This run uses the IHP SG13G2 PDK with a modified .lib file. The gates' delay, capacitance and power values were changed, so the results differ from those of the original IHP SG13G2. The other PDK files (.lef, .gds, wire RC) are unchanged.

$ cat src/rtl/serial_adder_ctrl_pkg.sv
// rtl/serial_adder_ctrl_pkg.sv - shared state encodings for the bit-serial adder controller
package serial_adder_ctrl_pkg;

  typedef enum logic [1:0] {
    SA_IDLE = 2'd0,
    SA_RUN  = 2'd1,
    SA_DONE = 2'd2
  } sa_state_e;

endpackage

$ cat src/rtl/serial_adder_ctrl_complete_adder.sv
// rtl/serial_adder_ctrl_complete_adder.sv - single-bit full adder cell
module complete_adder (
  output logic s,
  output logic c_out,
  input  logic c_in,
  input  logic x,
  input  logic y
);

  assign s     = x ^ y ^ c_in;
  assign c_out = (x & y) | (c_in & (x ^ y));

endmodule

$ cat src/rtl/serial_adder_ctrl.sv
// rtl/serial_adder_ctrl.sv - bit-serial WIDTH-bit adder built on one full-adder cell
module serial_adder_ctrl
  import serial_adder_ctrl_pkg::*;
#(
  parameter int WIDTH = 8
) (
  input  logic             clk,
  input  logic             reset,
  input  logic             start,
  input  logic [WIDTH-1:0] a,
  input  logic [WIDTH-1:0] b,
  input  logic             c_in,
  output logic             busy,
  output logic             done,
  output logic [WIDTH-1:0] sum,
  output logic             c_out
);

  localparam int CW = $clog2(WIDTH);
  localparam logic [CW-1:0] LAST_BIT = CW'(WIDTH - 1);

  sa_state_e        state_q, state_d;
  logic [CW-1:0]    cnt_q, cnt_d;
  logic [WIDTH-1:0] sa_q, sa_d;
  logic [WIDTH-1:0] sb_q, sb_d;
  logic             carry_q, carry_d;
  logic [WIDTH-1:0] res_q, res_d;
  logic [WIDTH-1:0] sum_q, sum_d;
  logic             cout_q, cout_d;

  logic fa_s;
  logic fa_co;

  complete_adder u_fa (
    .s     (fa_s),
    .c_out (fa_co),
    .c_in  (carry_q),
    .x     (sa_q[0]),
    .y     (sb_q[0])
  );

  always_comb begin
    state_d = state_q;
    cnt_d   = cnt_q;
    sa_d    = sa_q;
    sb_d    = sb_q;
    carry_d = carry_q;
    res_d   = res_q;
    sum_d   = sum_q;
    cout_d  = cout_q;
    case (state_q)
      SA_IDLE: begin
        if (start) begin
          sa_d    = a;
          sb_d    = b;
          carry_d = c_in;
          cnt_d   = '0;
          state_d = SA_RUN;
        end
      end
      SA_RUN: begin
        sa_d    = sa_q >> 1;
        sb_d    = sb_q >> 1;
        res_d   = {fa_s, res_q[WIDTH-1:1]};
        carry_d = fa_co;
        if (cnt_q == LAST_BIT) begin
          // res_d already holds all WIDTH sum bits aligned to bit 0
          sum_d   = res_d;
          cout_d  = fa_co;
          cnt_d   = '0;
          state_d = SA_DONE;
        end else begin
          cnt_d = cnt_q + CW'(1);
        end
      end
      SA_DONE: state_d = SA_IDLE;
      default: state_d = SA_IDLE;
    endcase
  end

  always_ff @(posedge clk) begin
    if (reset) begin
      state_q <= SA_IDLE;
      cnt_q   <= '0;
      sa_q    <= '0;
      sb_q    <= '0;
      carry_q <= 1'b0;
      res_q   <= '0;
      sum_q   <= '0;
      cout_q  <= 1'b0;
    end else begin
      state_q <= state_d;
      cnt_q   <= cnt_d;
      sa_q    <= sa_d;
      sb_q    <= sb_d;
      carry_q <= carry_d;
      res_q   <= res_d;
      sum_q   <= sum_d;
      cout_q  <= cout_d;
    end
  end

  assign busy  = (state_q == SA_RUN);
  assign done  = (state_q == SA_DONE);
  assign sum   = sum_q;
  assign c_out = cout_q;

endmodule

$ cat config.mk
export PLATFORM = ihp-sg13g2
export DESIGN_NAME = serial_adder_ctrl
export DESIGN_NICKNAME = d
export VERILOG_FILES = /design/src/rtl/serial_adder_ctrl_pkg.sv /design/src/rtl/serial_adder_ctrl_complete_adder.sv /design/src/rtl/serial_adder_ctrl.sv
export SDC_FILE = /design/constraint.sdc
export NUM_CORES = 1
export LEC_CHECK = 0
export ABC_AREA = 1
export BUFFER_PORTS_ARGS = -buffer_cell sg13g2_buf_4
export CAP_MARGIN = 20
export CORE_AREA = 20 20 95 98
export CTS_CLUSTER_SIZE = 5
export DETAILED_ROUTE_END_ITERATION = 12
export DIE_AREA = 0 0 115 118
export LIB_FILES = /design/modified/sg13g2_stdcell_typ_1p20V_25C.lib
export PLACE_DENSITY = 0.83
export SLEW_MARGIN = 15
export SYNTH_ARGS = -nofsm -noshare
export SYNTH_HDL_FRONTEND = slang
export SYNTH_SLANG_ARGS = --single-unit
$ cat constraint.sdc
create_clock -name clk -period 1.17 [get_ports clk]
set_input_delay 0.234 -clock clk [delete_from_list [all_inputs] [get_ports clk]]
set_output_delay 0.234 -clock clk [all_outputs]
set_load 0.02 [all_outputs]
$ cat ihp-sg13g2_excerpts/config.mk
# From ihp-sg13g2/config.mk (excerpt)
# The design's config.mk overrides what is set with ?=.
export DONT_USE_CELLS += \
sg13g2_lgcp_1 \
sg13g2_sighold \
sg13g2_slgcp_1 \
sg13g2_dfrbp_2
export CORE_MARGIN ?= 17.5
export PLACE_DENSITY ?= 0.65
export MIN_ROUTING_LAYER    ?= Metal2
export MAX_ROUTING_LAYER    ?= Metal5
$ cat ihp-sg13g2_excerpts/tech.lef
# From ihp-sg13g2/lef/sg13g2_tech.lef (excerpt)
LAYER Metal2
  TYPE ROUTING ;
  DIRECTION VERTICAL ;
  PITCH 0.48 ;
  WIDTH 0.20 ;
END Metal2
LAYER Metal3
  TYPE ROUTING ;
  DIRECTION HORIZONTAL ;
  PITCH 0.42 ;
  WIDTH 0.20 ;
END Metal3
LAYER Metal4
  TYPE ROUTING ;
  DIRECTION VERTICAL ;
  PITCH 0.48 ;
  WIDTH 0.20 ;
END Metal4
LAYER Metal5
  TYPE ROUTING ;
  DIRECTION HORIZONTAL ;
  PITCH 0.42 ;
  WIDTH 0.20 ;
END Metal5
# From ihp-sg13g2/lef/sg13g2_stdcell.lef (excerpt)
SITE CoreSite
  CLASS CORE ;
  SIZE 0.48 BY 3.78 ;
END CoreSite
$ cat ihp-sg13g2_excerpts/setRC.tcl
# From ihp-sg13g2/setRC.tcl (excerpt)
# Resistance in kohm and capacitance in pF, per um of wire. Final timing uses extracted values instead.
set_layer_rc -layer Metal2 -resistance 2.53519E-03 -capacitance 1.69121E-04
set_layer_rc -layer Metal3 -resistance 1.54329E-03 -capacitance 1.82832E-04
set_layer_rc -layer Metal4 -resistance 6.31424E-04 -capacitance 1.66454E-04
set_layer_rc -layer Metal5 -resistance 6.84051E-04 -capacitance 8.57431E-05
set_wire_rc -signal -resistance 2.07259E-03 -capacitance 1.73072E-04
set_wire_rc -clock -resistance 2.48603E-03 -capacitance 1.44812E-04
$ cat ihp-sg13g2_excerpts/modified/cells.lib
/* Modified .lib (not the original IHP SG13G2 values) */
/* An excerpt, not the whole library; the values are the modified ones that the flow read. It holds,
   for a selection of cell families, the type with the most instances after synthesis of run 1. It
   also covers part of the worst setup path after synthesis of run 1. Some of that path's arcs have
   their delay table, with only the index points near the path's slews and loads. Further tables are
   examples, with their first few index points only. Other cells, attributes and tables are omitted.
   */
/* /design/modified/sg13g2_stdcell_typ_1p20V_25C.lib (modified) */
library (sg13g2_stdcell_typ_1p20V_25C) {
  delay_model : table_lookup;
  capacitive_load_unit (1,pf);
  leakage_power_unit : "1pW";
  time_unit : "1ns";
  voltage_unit : "1V";
  nom_voltage : 1.2;
  power_lut_template (POWER_7x7ds1) {
    variable_1 : input_transition_time;
    variable_2 : total_output_net_capacitance;
  }
  lu_table_template (TIMING_DELAY_7x7ds1) {
    variable_1 : input_net_transition;
    variable_2 : total_output_net_capacitance;
  }
  power_lut_template (passive_POWER_7x1ds1) {
    variable_1 : input_transition_time;
  }
  cell (sg13g2_a21oi_1) {
    area : 9.072;
    cell_leakage_power : 220.941;
    pin (Y) {
      direction : "output";
      function : "!((A1*A2)+B1)";
      timing () {
        related_pin : "A2";
        timing_sense : negative_unate;
        timing_type : combinational;
        cell_rise (TIMING_DELAY_7x7ds1) {
          index_1 ("0.0186, 0.0966, 0.174");
          index_2 ("0.001, 0.0234, 0.039");
          values ( \
            "0.0324178, 0.110006, 0.163311", \
            "0.0490435, 0.129586, 0.182974", \
            "0.0590802, 0.146011, 0.199913" \
          );
        }
      }
      internal_power () {
        related_pin : "B1";
        rise_power (POWER_7x7ds1) {
          index_1 ("0.0186, 0.0966, 0.174");
          index_2 ("0.001, 0.0234");
          values ( \
            "0.00231502, 0.00277691", \
            "0.00225366, 0.00252001", \
            "0.00241263, 0.00244099" \
          );
        }
      }
    }
    pin (A1) {
      direction : "input";
      capacitance : 0.00289336;
      rise_capacitance : 0.00286648;
      fall_capacitance : 0.00292024;
    }
    pin (A2) {
      direction : "input";
      capacitance : 0.00292751;
      rise_capacitance : 0.00297199;
      fall_capacitance : 0.00288303;
    }
    pin (B1) {
      direction : "input";
      capacitance : 0.00276316;
      rise_capacitance : 0.00283085;
      fall_capacitance : 0.00269548;
    }
  }
  cell (sg13g2_buf_1) {
    area : 7.2576;
    cell_leakage_power : 115.833;
    pin (X) {
      direction : "output";
      function : "A";
      timing () {
        related_pin : "A";
        timing_sense : positive_unate;
        timing_type : combinational;
        cell_rise (TIMING_DELAY_7x7ds1) {
          index_1 ("0.0186, 0.0966");
          index_2 ("0.0234, 0.039");
          values ( \
            "0.0634233, 0.0873901", \
            "0.0820754, 0.106081" \
          );
        }
      }
    }
    pin (A) {
      direction : "input";
      capacitance : 0.00235393;
      rise_capacitance : 0.00238444;
      fall_capacitance : 0.00232341;
    }
  }
  cell (sg13g2_dfrbpq_1) {
    area : 48.9888;
    cell_leakage_power : 505.411;
    pin (Q) {
      direction : "output";
      function : "IQ";
      timing () {
        related_pin : "CLK";
        timing_sense : non_unate;
        timing_type : rising_edge;
        cell_rise (TIMING_DELAY_7x7ds1) {
          index_1 ("0.0186, 0.0966");
          index_2 ("0.001, 0.0234");
          values ( \
            "0.104729, 0.148443", \
            "0.129902, 0.174" \
          );
        }
      }
    }
    pin (CLK) {
      direction : "input";
      capacitance : 0.0034344;
      rise_capacitance : 0.00368199;
      fall_capacitance : 0.00314555;
      internal_power () {
        rise_power (passive_POWER_7x1ds1) {
          index_1 ("0.0186, 0.0966, 0.174");
          values ( \
            "0.00872697, 0.0084218, 0.00844265" \
          );
        }
      }
    }
    pin (D) {
      direction : "input";
      capacitance : 0.00176033;
      rise_capacitance : 0.00174782;
      fall_capacitance : 0.00177285;
    }
    pin (RESET_B) {
      direction : "input";
      capacitance : 0.00630746;
      rise_capacitance : 0.00631977;
      fall_capacitance : 0.00629719;
    }
    ff (IQ,IQN) {
      clear : "RESET_B'";
      clocked_on : "CLK";
      next_state : "D";
    }
  }
  cell (sg13g2_inv_1) {
    area : 5.4432;
    cell_leakage_power : 102.695;
    pin (Y) {
      direction : "output";
      function : "!(A)";
      timing () {
        related_pin : "A";
        timing_sense : negative_unate;
        timing_type : combinational;
        cell_fall (TIMING_DELAY_7x7ds1) {
          index_1 ("0.0186, 0.0966, 0.174");
          index_2 ("0.001, 0.0234");
          values ( \
            "0.0155094, 0.0562756", \
            "0.0309537, 0.091923", \
            "0.0393173, 0.118478" \
          );
        }
      }
    }
    pin (A) {
      direction : "input";
      capacitance : 0.00355564;
      rise_capacitance : 0.00361981;
      fall_capacitance : 0.00349148;
    }
  }
  cell (sg13g2_nand2_1) {
    area : 7.2576;
    cell_leakage_power : 78.8082;
    pin (Y) {
      direction : "output";
      function : "!(A*B)";
      timing () {
        related_pin : "A";
        timing_sense : negative_unate;
        timing_type : combinational;
        cell_rise (TIMING_DELAY_7x7ds1) {
          index_1 ("0.0186, 0.0966, 0.174");
          index_2 ("0.001, 0.0234, 0.039");
          values ( \
            "0.0174929, 0.0668824, 0.100174", \
            "0.0336533, 0.099725, 0.134204", \
            "0.0417181, 0.125747, 0.164344" \
          );
        }
      }
    }
    pin (A) {
      direction : "input";
      capacitance : 0.00349198;
      rise_capacitance : 0.00354244;
      fall_capacitance : 0.00344151;
    }
    pin (B) {
      direction : "input";
      capacitance : 0.00360353;
      rise_capacitance : 0.0037462;
      fall_capacitance : 0.00346084;
    }
  }
  cell (sg13g2_nor2_1) {
    area : 7.2576;
    cell_leakage_power : 132.678;
    pin (Y) {
      direction : "output";
      function : "!(A+B)";
      internal_power () {
        related_pin : "B";
        rise_power (POWER_7x7ds1) {
          index_1 ("0.0186, 0.0966, 0.174");
          index_2 ("0.001, 0.0234");
          values ( \
            "0.0029629, 0.00351708", \
            "0.00285225, 0.00318111", \
            "0.00305664, 0.00315177" \
          );
        }
      }
    }
    pin (A) {
      direction : "input";
      capacitance : 0.00294946;
      rise_capacitance : 0.00292181;
      fall_capacitance : 0.0029771;
    }
    pin (B) {
      direction : "input";
      capacitance : 0.00283149;
      rise_capacitance : 0.00290299;
      fall_capacitance : 0.00275998;
    }
  }
  cell (sg13g2_nor2b_1) {
    area : 9.072;
    pin (Y) {
      direction : "output";
      function : "!(A+!B_N)";
      timing () {
        related_pin : "A";
        timing_sense : negative_unate;
        timing_type : combinational;
        cell_fall (TIMING_DELAY_7x7ds1) {
          index_1 ("0.0186, 0.0966");
          index_2 ("0.001, 0.0234, 0.039");
          values ( \
            "0.0139935, 0.047176, 0.069255", \
            "0.0275707, 0.0766643, 0.100661" \
          );
        }
      }
      timing () {
        related_pin : "B_N";
        timing_sense : positive_unate;
        timing_type : combinational;
        cell_rise (TIMING_DELAY_7x7ds1) {
          index_1 ("0.0186, 0.0966");
          index_2 ("0.001, 0.0234, 0.039");
          values ( \
            "0.04601, 0.130047, 0.187516", \
            "0.0674746, 0.15167, 0.209316" \
          );
        }
      }
    }
    pin (A) {
      direction : "input";
      capacitance : 0.00283578;
      rise_capacitance : 0.00290746;
      fall_capacitance : 0.00276409;
    }
    pin (B_N) {
      direction : "input";
      capacitance : 0.00219795;
      rise_capacitance : 0.00222725;
      fall_capacitance : 0.00216867;
    }
  }
  cell (sg13g2_o21ai_1) {
    area : 9.072;
    cell_leakage_power : 125.374;
    pin (Y) {
      direction : "output";
      function : "!((A1+A2)*B1)";
      timing () {
        related_pin : "A1";
        timing_sense : negative_unate;
        timing_type : combinational;
        cell_rise (TIMING_DELAY_7x7ds1) {
          index_1 ("0.0186, 0.0966");
          index_2 ("0.001, 0.0234, 0.039");
          values ( \
            "0.0501311, 0.16772, 0.248238", \
            "0.0715112, 0.192024, 0.272754" \
          );
        }
      }
    }
    pin (A1) {
      direction : "input";
      capacitance : 0.00384357;
      rise_capacitance : 0.00394917;
      fall_capacitance : 0.00373797;
    }
    pin (A2) {
      direction : "input";
      capacitance : 0.00380828;
      rise_capacitance : 0.0040214;
      fall_capacitance : 0.00359517;
    }
    pin (B1) {
      direction : "input";
      capacitance : 0.00365898;
      rise_capacitance : 0.00376157;
      fall_capacitance : 0.00355639;
    }
  }
  cell (sg13g2_or2_1) {
    area : 9.072;
    cell_leakage_power : 203.364;
    pin (X) {
      direction : "output";
      function : "(A+B)";
      timing () {
        related_pin : "A";
        timing_sense : positive_unate;
        timing_type : combinational;
        cell_rise (TIMING_DELAY_7x7ds1) {
          index_1 ("0.0186, 0.0966");
          index_2 ("0.001, 0.0234");
          values ( \
            "0.0298744, 0.0648407", \
            "0.0495711, 0.0848148" \
          );
        }
      }
    }
    pin (A) {
      direction : "input";
      capacitance : 0.00261688;
      rise_capacitance : 0.00260686;
      fall_capacitance : 0.00262688;
    }
    pin (B) {
      direction : "input";
      capacitance : 0.00243495;
      rise_capacitance : 0.0024899;
      fall_capacitance : 0.00237999;
    }
  }
  cell (sg13g2_tiehi) {
    area : 7.2576;
    cell_leakage_power : 111.487;
    pin (L_HI) {
      direction : "output";
      function : "1";
    }
  }
}
# results with the modified .lib
# Word-level counts from Yosys, hierarchy flattened
# Cells that the tools add are included.
# W data, S select, Z words.
dict set report totals {
  regBits 39
  inputBits 20
  output_inout_bits 11
  wordCells 36
}
dict set report classes {
  addsub 1
  eq_ne 5
  n_mux 12
  bitwise_logic 5
  reduce_logical 5
}
# cell count
set op_table {}
lappend op_table {{$pmux W8 S2} 2}
lappend op_table {{$mux W8} 2}
lappend op_table {{$mux W3} 2}
lappend op_table {{$pmux W3 S2} 1}
lappend op_table {{$reduce_and A2 Y1} 3}
lappend op_table {{$mux W2} 2}
lappend op_table {{$pmux W2 S2} 1}
lappend op_table {{$add A3 B1 Y3 const B} 1}
lappend op_table {{$eq A3 B3 Y1 const B} 1}
lappend op_table {{$and A1 B1 Y1} 2}
lappend op_table {{$eq A2 B1 Y1 const B} 1}
lappend op_table {{$eq A2 B2 Y1 const B} 1}
lappend op_table {{$logic_not A2 Y1} 1}
lappend op_table {{$ne A2 B1 Y1 const B} 1}
lappend op_table {{$ne A2 B2 Y1 const B} 1}
lappend op_table {{$pmux W1 S2} 1}
lappend op_table {{$reduce_bool A2 Y1} 1}
lappend op_table {{$xor A1 B1 Y1} 2}
lappend op_table {{$mux W1} 1}
lappend op_table {{$or A1 B1 Y1} 1}

# Longest topological paths before layout
# Gate-level depths: netlist of run 1.
dict set report logic_depth {
  word_depth 4
  depth_mapped 6
}

# By module
# A second synthesis of run 1 with hierarchy kept.
dict set report unflattened {
  hier_cells 220
  area_unflattened_um2 3646.9
}
# mod instances cells_each area_each_um2 seq_area_each_um2
set modules_own_cells {}
lappend modules_own_cells {serial_adder_ctrl 1 208 3556.2 1861.6}
lappend modules_own_cells {complete_adder 1 12 90.7 0.0}

# Worst setup path after synthesis of run 1
# No wires, ideal clock.
dict set report synth_path {
  path_type {input port to flip-flop}
  start {in start}
  end {reg carry_q}
  t_arrival_ps 507
  path_slack_ps 586
  path_stages 5
  path_cell_list {inv_1 -> a21oi_1 -> buf_1 -> nor2b_1 -> nor2b_1}
}
dict set report synth_between {
  elab_chain_cells 2
}
# item line_no
set synth_rtl {}
lappend synth_rtl {{from (decl)} serial_adder_ctrl.sv:9} ;# input logic start,
lappend synth_rtl {{$ne A2 B2 Y1 (no source line)} n/a}
lappend synth_rtl {{$reduce_and A2 Y1 (no source line)} n/a}
lappend synth_rtl {{to (signal assigned)} serial_adder_ctrl.sv:96} ;# carry_q <= carry_d;
lappend synth_rtl {{to (decl)} serial_adder_ctrl.sv:26} ;# logic carry_q, carry_d;
# Every way passes these cells.
# A chain may end at the register's enable or synchronous reset.

# Worst setup path after layout of run 1
dict set report layout_path {
  start {reg state_q[0]}
  end {out busy}
}
dict set report layout_between {
  elab_chain_cells 1
}
# item line_no
set layout_rtl {}
lappend layout_rtl {{from (decl)} serial_adder_ctrl.sv:22} ;# sa_state_e state_q, state_d;
lappend layout_rtl {{from (signal assigned)} serial_adder_ctrl.sv:92} ;# state_q <= state_d;
lappend layout_rtl {{$eq A2 B1 Y1} serial_adder_ctrl.sv:103} ;# assign busy = (state_q == SA_RUN);
lappend layout_rtl {{to (decl)} serial_adder_ctrl.sv:13} ;# output logic busy,
# Every way passes these cells.

# Cells and area after synthesis of run 1, for the excerpt's cell types
# cell count area_um2
set synth_cells_by_type {}
lappend synth_cells_by_type {a21oi_1 43 390.1}
lappend synth_cells_by_type {dfrbpq_1 38 1861.6}
lappend synth_cells_by_type {nor2_1 31 225.0}
lappend synth_cells_by_type {o21ai_1 23 208.7}
lappend synth_cells_by_type {nor2b_1 20 181.4}
lappend synth_cells_by_type {inv_1 18 98.0}
lappend synth_cells_by_type {buf_1 10 72.6}
lappend synth_cells_by_type {nand2_1 3 21.8}
lappend synth_cells_by_type {or2_1 1 9.1}
lappend synth_cells_by_type {tiehi 1 7.3}
lappend synth_cells_by_type {{other types (6)} 15 141.4}
lappend synth_cells_by_type {total 203 3216.9}

# Worst setup path after synthesis of run 1, arc by arc
# No wires, ideal clock.
dict set report synth_launch {
  path_type {input port to flip-flop}
  input_arrival_ns 0.2340
}
# cell pins edges input_slew_ns output_load_pF arc_delay_ns out_arrival_ns
set synth_arcs {}
lappend synth_arcs {inv_1 A->Y rise->fall 0.0000 0.0056 0.0192 0.2532}
lappend synth_arcs {a21oi_1 A2->Y fall->rise 0.0158 0.0108 0.0656 0.3189}
lappend synth_arcs {buf_1 A->X rise->rise 0.0690 0.0384 0.0986 0.4174}
lappend synth_arcs {nor2b_1 B_N->Y rise->rise 0.0904 0.0029 0.0729 0.4904}
lappend synth_arcs {nor2b_1 A->Y rise->fall 0.0284 0.0018 0.0169 0.5073}
dict set report synth_path_end {
  t_arrival_ns 0.5073
  required_time_ns 1.0928
  path_slack_ns 0.5855
}

# results with the modified .lib
==> results of run 1 <==
## cell usage in the layout, fill, tap and decap left out, types with 2 or more instances in the layout
cell and count:
a21oi_1 43, buf_4 39, dfrbpq_1 38, tiehi 38, nor2_1 31, o21ai_1 23, inv_1 20, nor2b_1 20
buf_1 17, nor3_1 9, nand2_1 3, a22oi_1 2
## layout make-up
cell class,count,area share
timing repair buffer,47,0.136
clock buffer,9,0.0318
clock inverter,2,0.00265
inverter,19,0.0256
tie,38,0.0672
sequential,38,0.454
multi-input combinational,134,0.283
## power breakdown
part	switching (mW)	internal, mW
sequential	0.0311	1.47
combinational	0.130	0.105
clock	0.301	0.289
## registers in the layout, summed over array words and instances (netlist names)
signal   cells
c_out        1
carry_q      1
state_q      2
sa_q         8
sb_q         8
res_q        7
sum          8
cnt_q        3
## cell families after synthesis
kind of cell / after synthesis / share of synthesized area
flops: 38 / 0.579
simple gates: 66 / 0.168
other cells: 1 / 0.00226
buf+inv: 30 / 0.0581
compound gates: 68 / 0.193
## worst min-delay path, cell delays in order (launching register included)
cell and delay (ps):
dfrbpq_1 120, a21oi_1 20, nor3_1 20
## path summary, 6_finish.rpt
path / from / to / depth (start not counted)
worst max-delay path: state_q[0] / busy / 4
worst min register to register: cnt_q[2] / cnt_q[2] / 2
worst min-delay path: cnt_q[2] / cnt_q[2] / 2
worst max register to register: state_q[0] / sb_q[4] / 8
## layer usage
layer / global-route usage / vias to the layer above / wire length, um
Metal1: - / 830 / -
Metal2: 0.150 / 620 / 2770
Metal3: 0.0939 / 20 / 2250
Metal4: 0 / 0 / 65
Metal5: 0 / - / 0
==> impl_metrics.yaml, run 1 <==
status:
  status: "completed"
sta:
  max_slew_margin: 0.917
  worstMarginPinSlew_ps: 207
  setup_ws_ps: 378
  finalHoldViolCount: 0
  rsz0062_at_grt: "false"
  drv_slew: 0
  skew_ps: 2.44
  setup_viol: 0
  maxClockFrequency_mhz: 1260
  min_period_ps: 792
  fin_crit_sh: 0.677
  whs_ps: 179
  fin_setup_tns_ps: 0
  drv_fanout: 0
global_routing:
  grt_pass1_vias: 1522
  grt_pass1_wl_um: 8740
  antenna_found_initial: 0
  grt_max_degree: 9
  grt_use_total: 0.0596
  grt_overflow: 0
final_layout:
  finalNonFillerCells: 287
  fillers: 262
  final_util: 0.768
  multi_input_area_um2: 1160
  area_delta_synth_final_pct: 27.6
  n_antenna_cell: 0
  layout.nets: 307
  area.sequential_um2: 1860
  stdcell_area_um2: 4100
  drive_gt1_frac: 0.146
yosys:
  synth_warnings: 1
  ys_types: 16
  synth.avg_cell_area_um2: 15.8
  yosysSeqAreaShare: 0.579
  synth_top_area_share: 0.579
  synth_ff_type: "dfrbpq_1"
  synthMostInstantiatedCell: "a21oi_1"
  synth_common_cells: "a21oi_1, dfrbpq_1, nor2_1"
  synth_seq_cells: 38
  yosys-top-cells-area: "dfrbpq_1, a21oi_1, nor2_1"
  synth_area_um2: 3220
  synth_largest_area_cell: "dfrbpq_1"
  synthCells: 203
setup_path:
  worstPathCellList: "inv_1 > nor2_2 > buf_1 > buf_4"
  start_kind: "flop"
  cp_data_arrival_time_ps: 560
  worstSetupEndpointType: "output port"
  path_buf_inv: 3
  crit_family: "buffers and inverters"
  path_class: "reg -> out"
  r2r_slack_ps: 460
  crit_path_max_incr_delay_ps: 130
  cp.required_ps: 940
  crit_path_max_fanout: 8
  cpMaxStageDelayCell: "dfrbpq_1"
place:
  placed_cells: 276
  preCtsSetupSlack_ps: 353
  portBuffers: 30
  gp_congestion: 0.484
  placed_cell_area_um2: 3960
  place.detailed.hpwl_um: 4080
power:
  finalPower_mw: 2.32
  p_leak_nw: 150
  cellPowerDensity_nw_per_um2: 566
  peakVddDrop_uv: 7030
cts:
  cts-hold-fix-buffers: 0
  cts_htree_levels: 3
  cts_root_buf: "buf_4"
  clock_path_buffers: 2
  cts.sinks: 38
  cts_buffers: 9
  cts_tree: "built"
  cts_setup_buffers: 0
  clk_pin_slew_worst_paths_ps: 20
  clk_latency_ps: 110
  cts_resized: 0
routing:
  drt_first_pass_iters: 5
  vias: 1470
  drt_wl_total_um: 5080
  vias_per_cell: 5.12
  final_antenna_net_count: 0
  wire_per_inst_um: 17.7
  drcViolationCount: 0
  drt_iter0_drc: 91
die:
  coreArea_um2: 5340
  start_util: 0.602
  die_w_um: 115
  n_tap_cell: 0
  rows: 19
  dieArea_um2: 13600
  ios: 31
  fp.dieH_um: 118
flow_run:
  drv_cap: 0
min_path:
  min_path_type: "reg -> reg"
Note: power is estimated with default switching activity, not from simulation.
==> run 2: changes to the inputs <==
Settings changed: CORE_AREA 20 20 95 98 to 20 20 98 101, DIE_AREA 0 0 115 118 to 0 0 118 121, PLACE_DENSITY 0.83 to 0.77.
Clock period 1.17 ns to 0.85 ns, I/O delays scaled along.
# results with the modified .lib
==> run 2 against run 1 <==
  * Hold slack lost 13 ps
  * Final area shrank 0.13%
  * Die area up 5.2%
  * Critical path depth is the same
  * Flip-flop and latch count stayed put
  * Via count shrank 2.4%
  * First-iteration DRC count is 49% lower
  * Clock-buffer cell count unchanged
  * Combinational power up 36%
  * Routed wire length rose by 2.8%
  * Sequential power grew 37%
  * Critical path type unchanged
  * Largest cell class unchanged
  * Highest routed layer unchanged
==> impl_metrics.yaml, run 2 (synthesized netlist as in run 1, its figures left out) <==
sta:
  setup_ws_ps: 128
  fin_crit_sh: 0.849
  whs_ps: 165
  fin_setup_tns_ps: 0
  setup_viol: 0
  worstMarginPinSlew_ps: 208
  maxClockFrequency_mhz: 1390
  rsz0062_at_grt: "false"
  drv_slew: 0
  finalHoldViolCount: 0
  max_slew_margin: 0.917
  drv_fanout: 0
  skew_ps: 3.78
  min_period_ps: 722
die:
  n_tap_cell: 0
  coreArea_um2: 5880
  fp.dieH_um: 121
  rows: 20
  ios: 31
  dieArea_um2: 14300
  die_w_um: 118
  start_util: 0.547
place:
  placed_cell_area_um2: 3960
  gp_congestion: 0.474
  preCtsSetupSlack_ps: 188
  portBuffers: 30
  place.detailed.hpwl_um: 4180
  placed_cells: 275
setup_path:
  cp.required_ps: 680
  r2r_start: "cnt_q[0]"
  path_class: "reg -> out"
  worstSetupEndpointType: "output port"
  cp_data_arrival_time_ps: 550
  crit_path_max_fanout: 8
  start_kind: "flop"
  cp-startpoint: "state_q[0]"
final_layout:
  n_antenna_cell: 0
  stdcell_area_um2: 4100
  area_delta_synth_final_pct: 27.4
  layout.nets: 306
  finalNonFillerCells: 286
  mostFrequentLayoutCells: "a21oi_1, buf_4, dfrbpq_1, tiehi, nor2_1"
  mostFrequentLayoutCell: "a21oi_1"
  multi_input_area_um2: 1160
  drive_gt1_frac: 0.150
  area.sequential_um2: 1860
  final_util: 0.697
  fillers: 305
routing:
  drt_wl_total_um: 5220
  vias: 1435
  drcViolationCount: 0
  drt_first_pass_iters: 4
  wl_metal4_um: 57
  final_antenna_net_count: 0
  dr_wl_metal3_um: 2190
  wire_per_inst_um: 18.2
  wl_metal2_um: 2970
  drt_iter0_drc: 46
  vias_per_cell: 5.02
min_path:
  min_from: "b[7]"
  min_path_type: "in -> reg"
power:
  power_switching_mw: 0.663
  finalPower_mw: 3.22
  p_comb_frac: 0.099
  cellPowerDensity_nw_per_um2: 786
  p_leak_nw: 212
  switching_share: 0.206
  seqPwrFrac: 0.640
  intPower_mw: 2.56
  peakVddDrop_uv: 5550
  p_clk_frac: 0.261
cts:
  clk_latency_ps: 120
  cts.sinks: 38
  clock_path_buffers: 2
  cts_htree_levels: 3
  cts_root_buf: "buf_4"
  cts_setup_buffers: 0
  cts_resized: 0
  cts-hold-fix-buffers: 0
  clk_pin_slew_worst_paths_ps: 20
  cts_tree: "built"
  cts_buffers: 9
global_routing:
  antenna_found_initial: 0
  grt_use_total: 0.0567
  grt_pass1_wl_um: 8830
  grt_overflow: 0
  grt_pass1_vias: 1497
  grt_max_degree: 9
status:
  status: "completed"
flow_run:
  drv_cap: 0
## run 2: final cells by class
| class | instances | share of cell area |
|---|---|---|
| sequential | 38 | 0.454 |
| tie | 38 | 0.0673 |
| clock inverter | 2 | 0.00266 |
| multi-input combinational | 134 | 0.283 |
| timing repair buffer | 46 | 0.135 |
| clock buffer | 9 | 0.0319 |
| inverter | 19 | 0.0257 |
## run 2: path summary, 6_finish.rpt
kind                   end  slack, ps  cells after the start
setup / recovery      busy        130                      4
hold / removal     sb_q[7]        170                      3
setup reg to reg    sum[3]        200                      6
hold reg to reg   cnt_q[2]        180                      2
## run 2: per-layer routing
metal,vias up,share of wire,GRT usage
Metal3,16,0.42,0.0836
Metal4,0,0.011,0
Metal5,-,0,0
Metal1,827,-,-
Metal2,592,0.57,0.154
## run 2: power groups by stage
stage               clock network (mW)  logic [mW]  registers [mW]
floorplan                            0       0.215            2.06
global placement                     0       0.309            2.07
detailed placement                   0       0.317            2.08
CTS                              0.856       0.318            2.06
global route                     0.921       0.364            2.07
finish                           0.841       0.319            2.06
## run 2: worst max-delay path, stage by stage, from the launching register on
cell      delay, ps
dfrbpq_1        140
inv_1            40
nor2_2           90
buf_1           100
buf_4            70
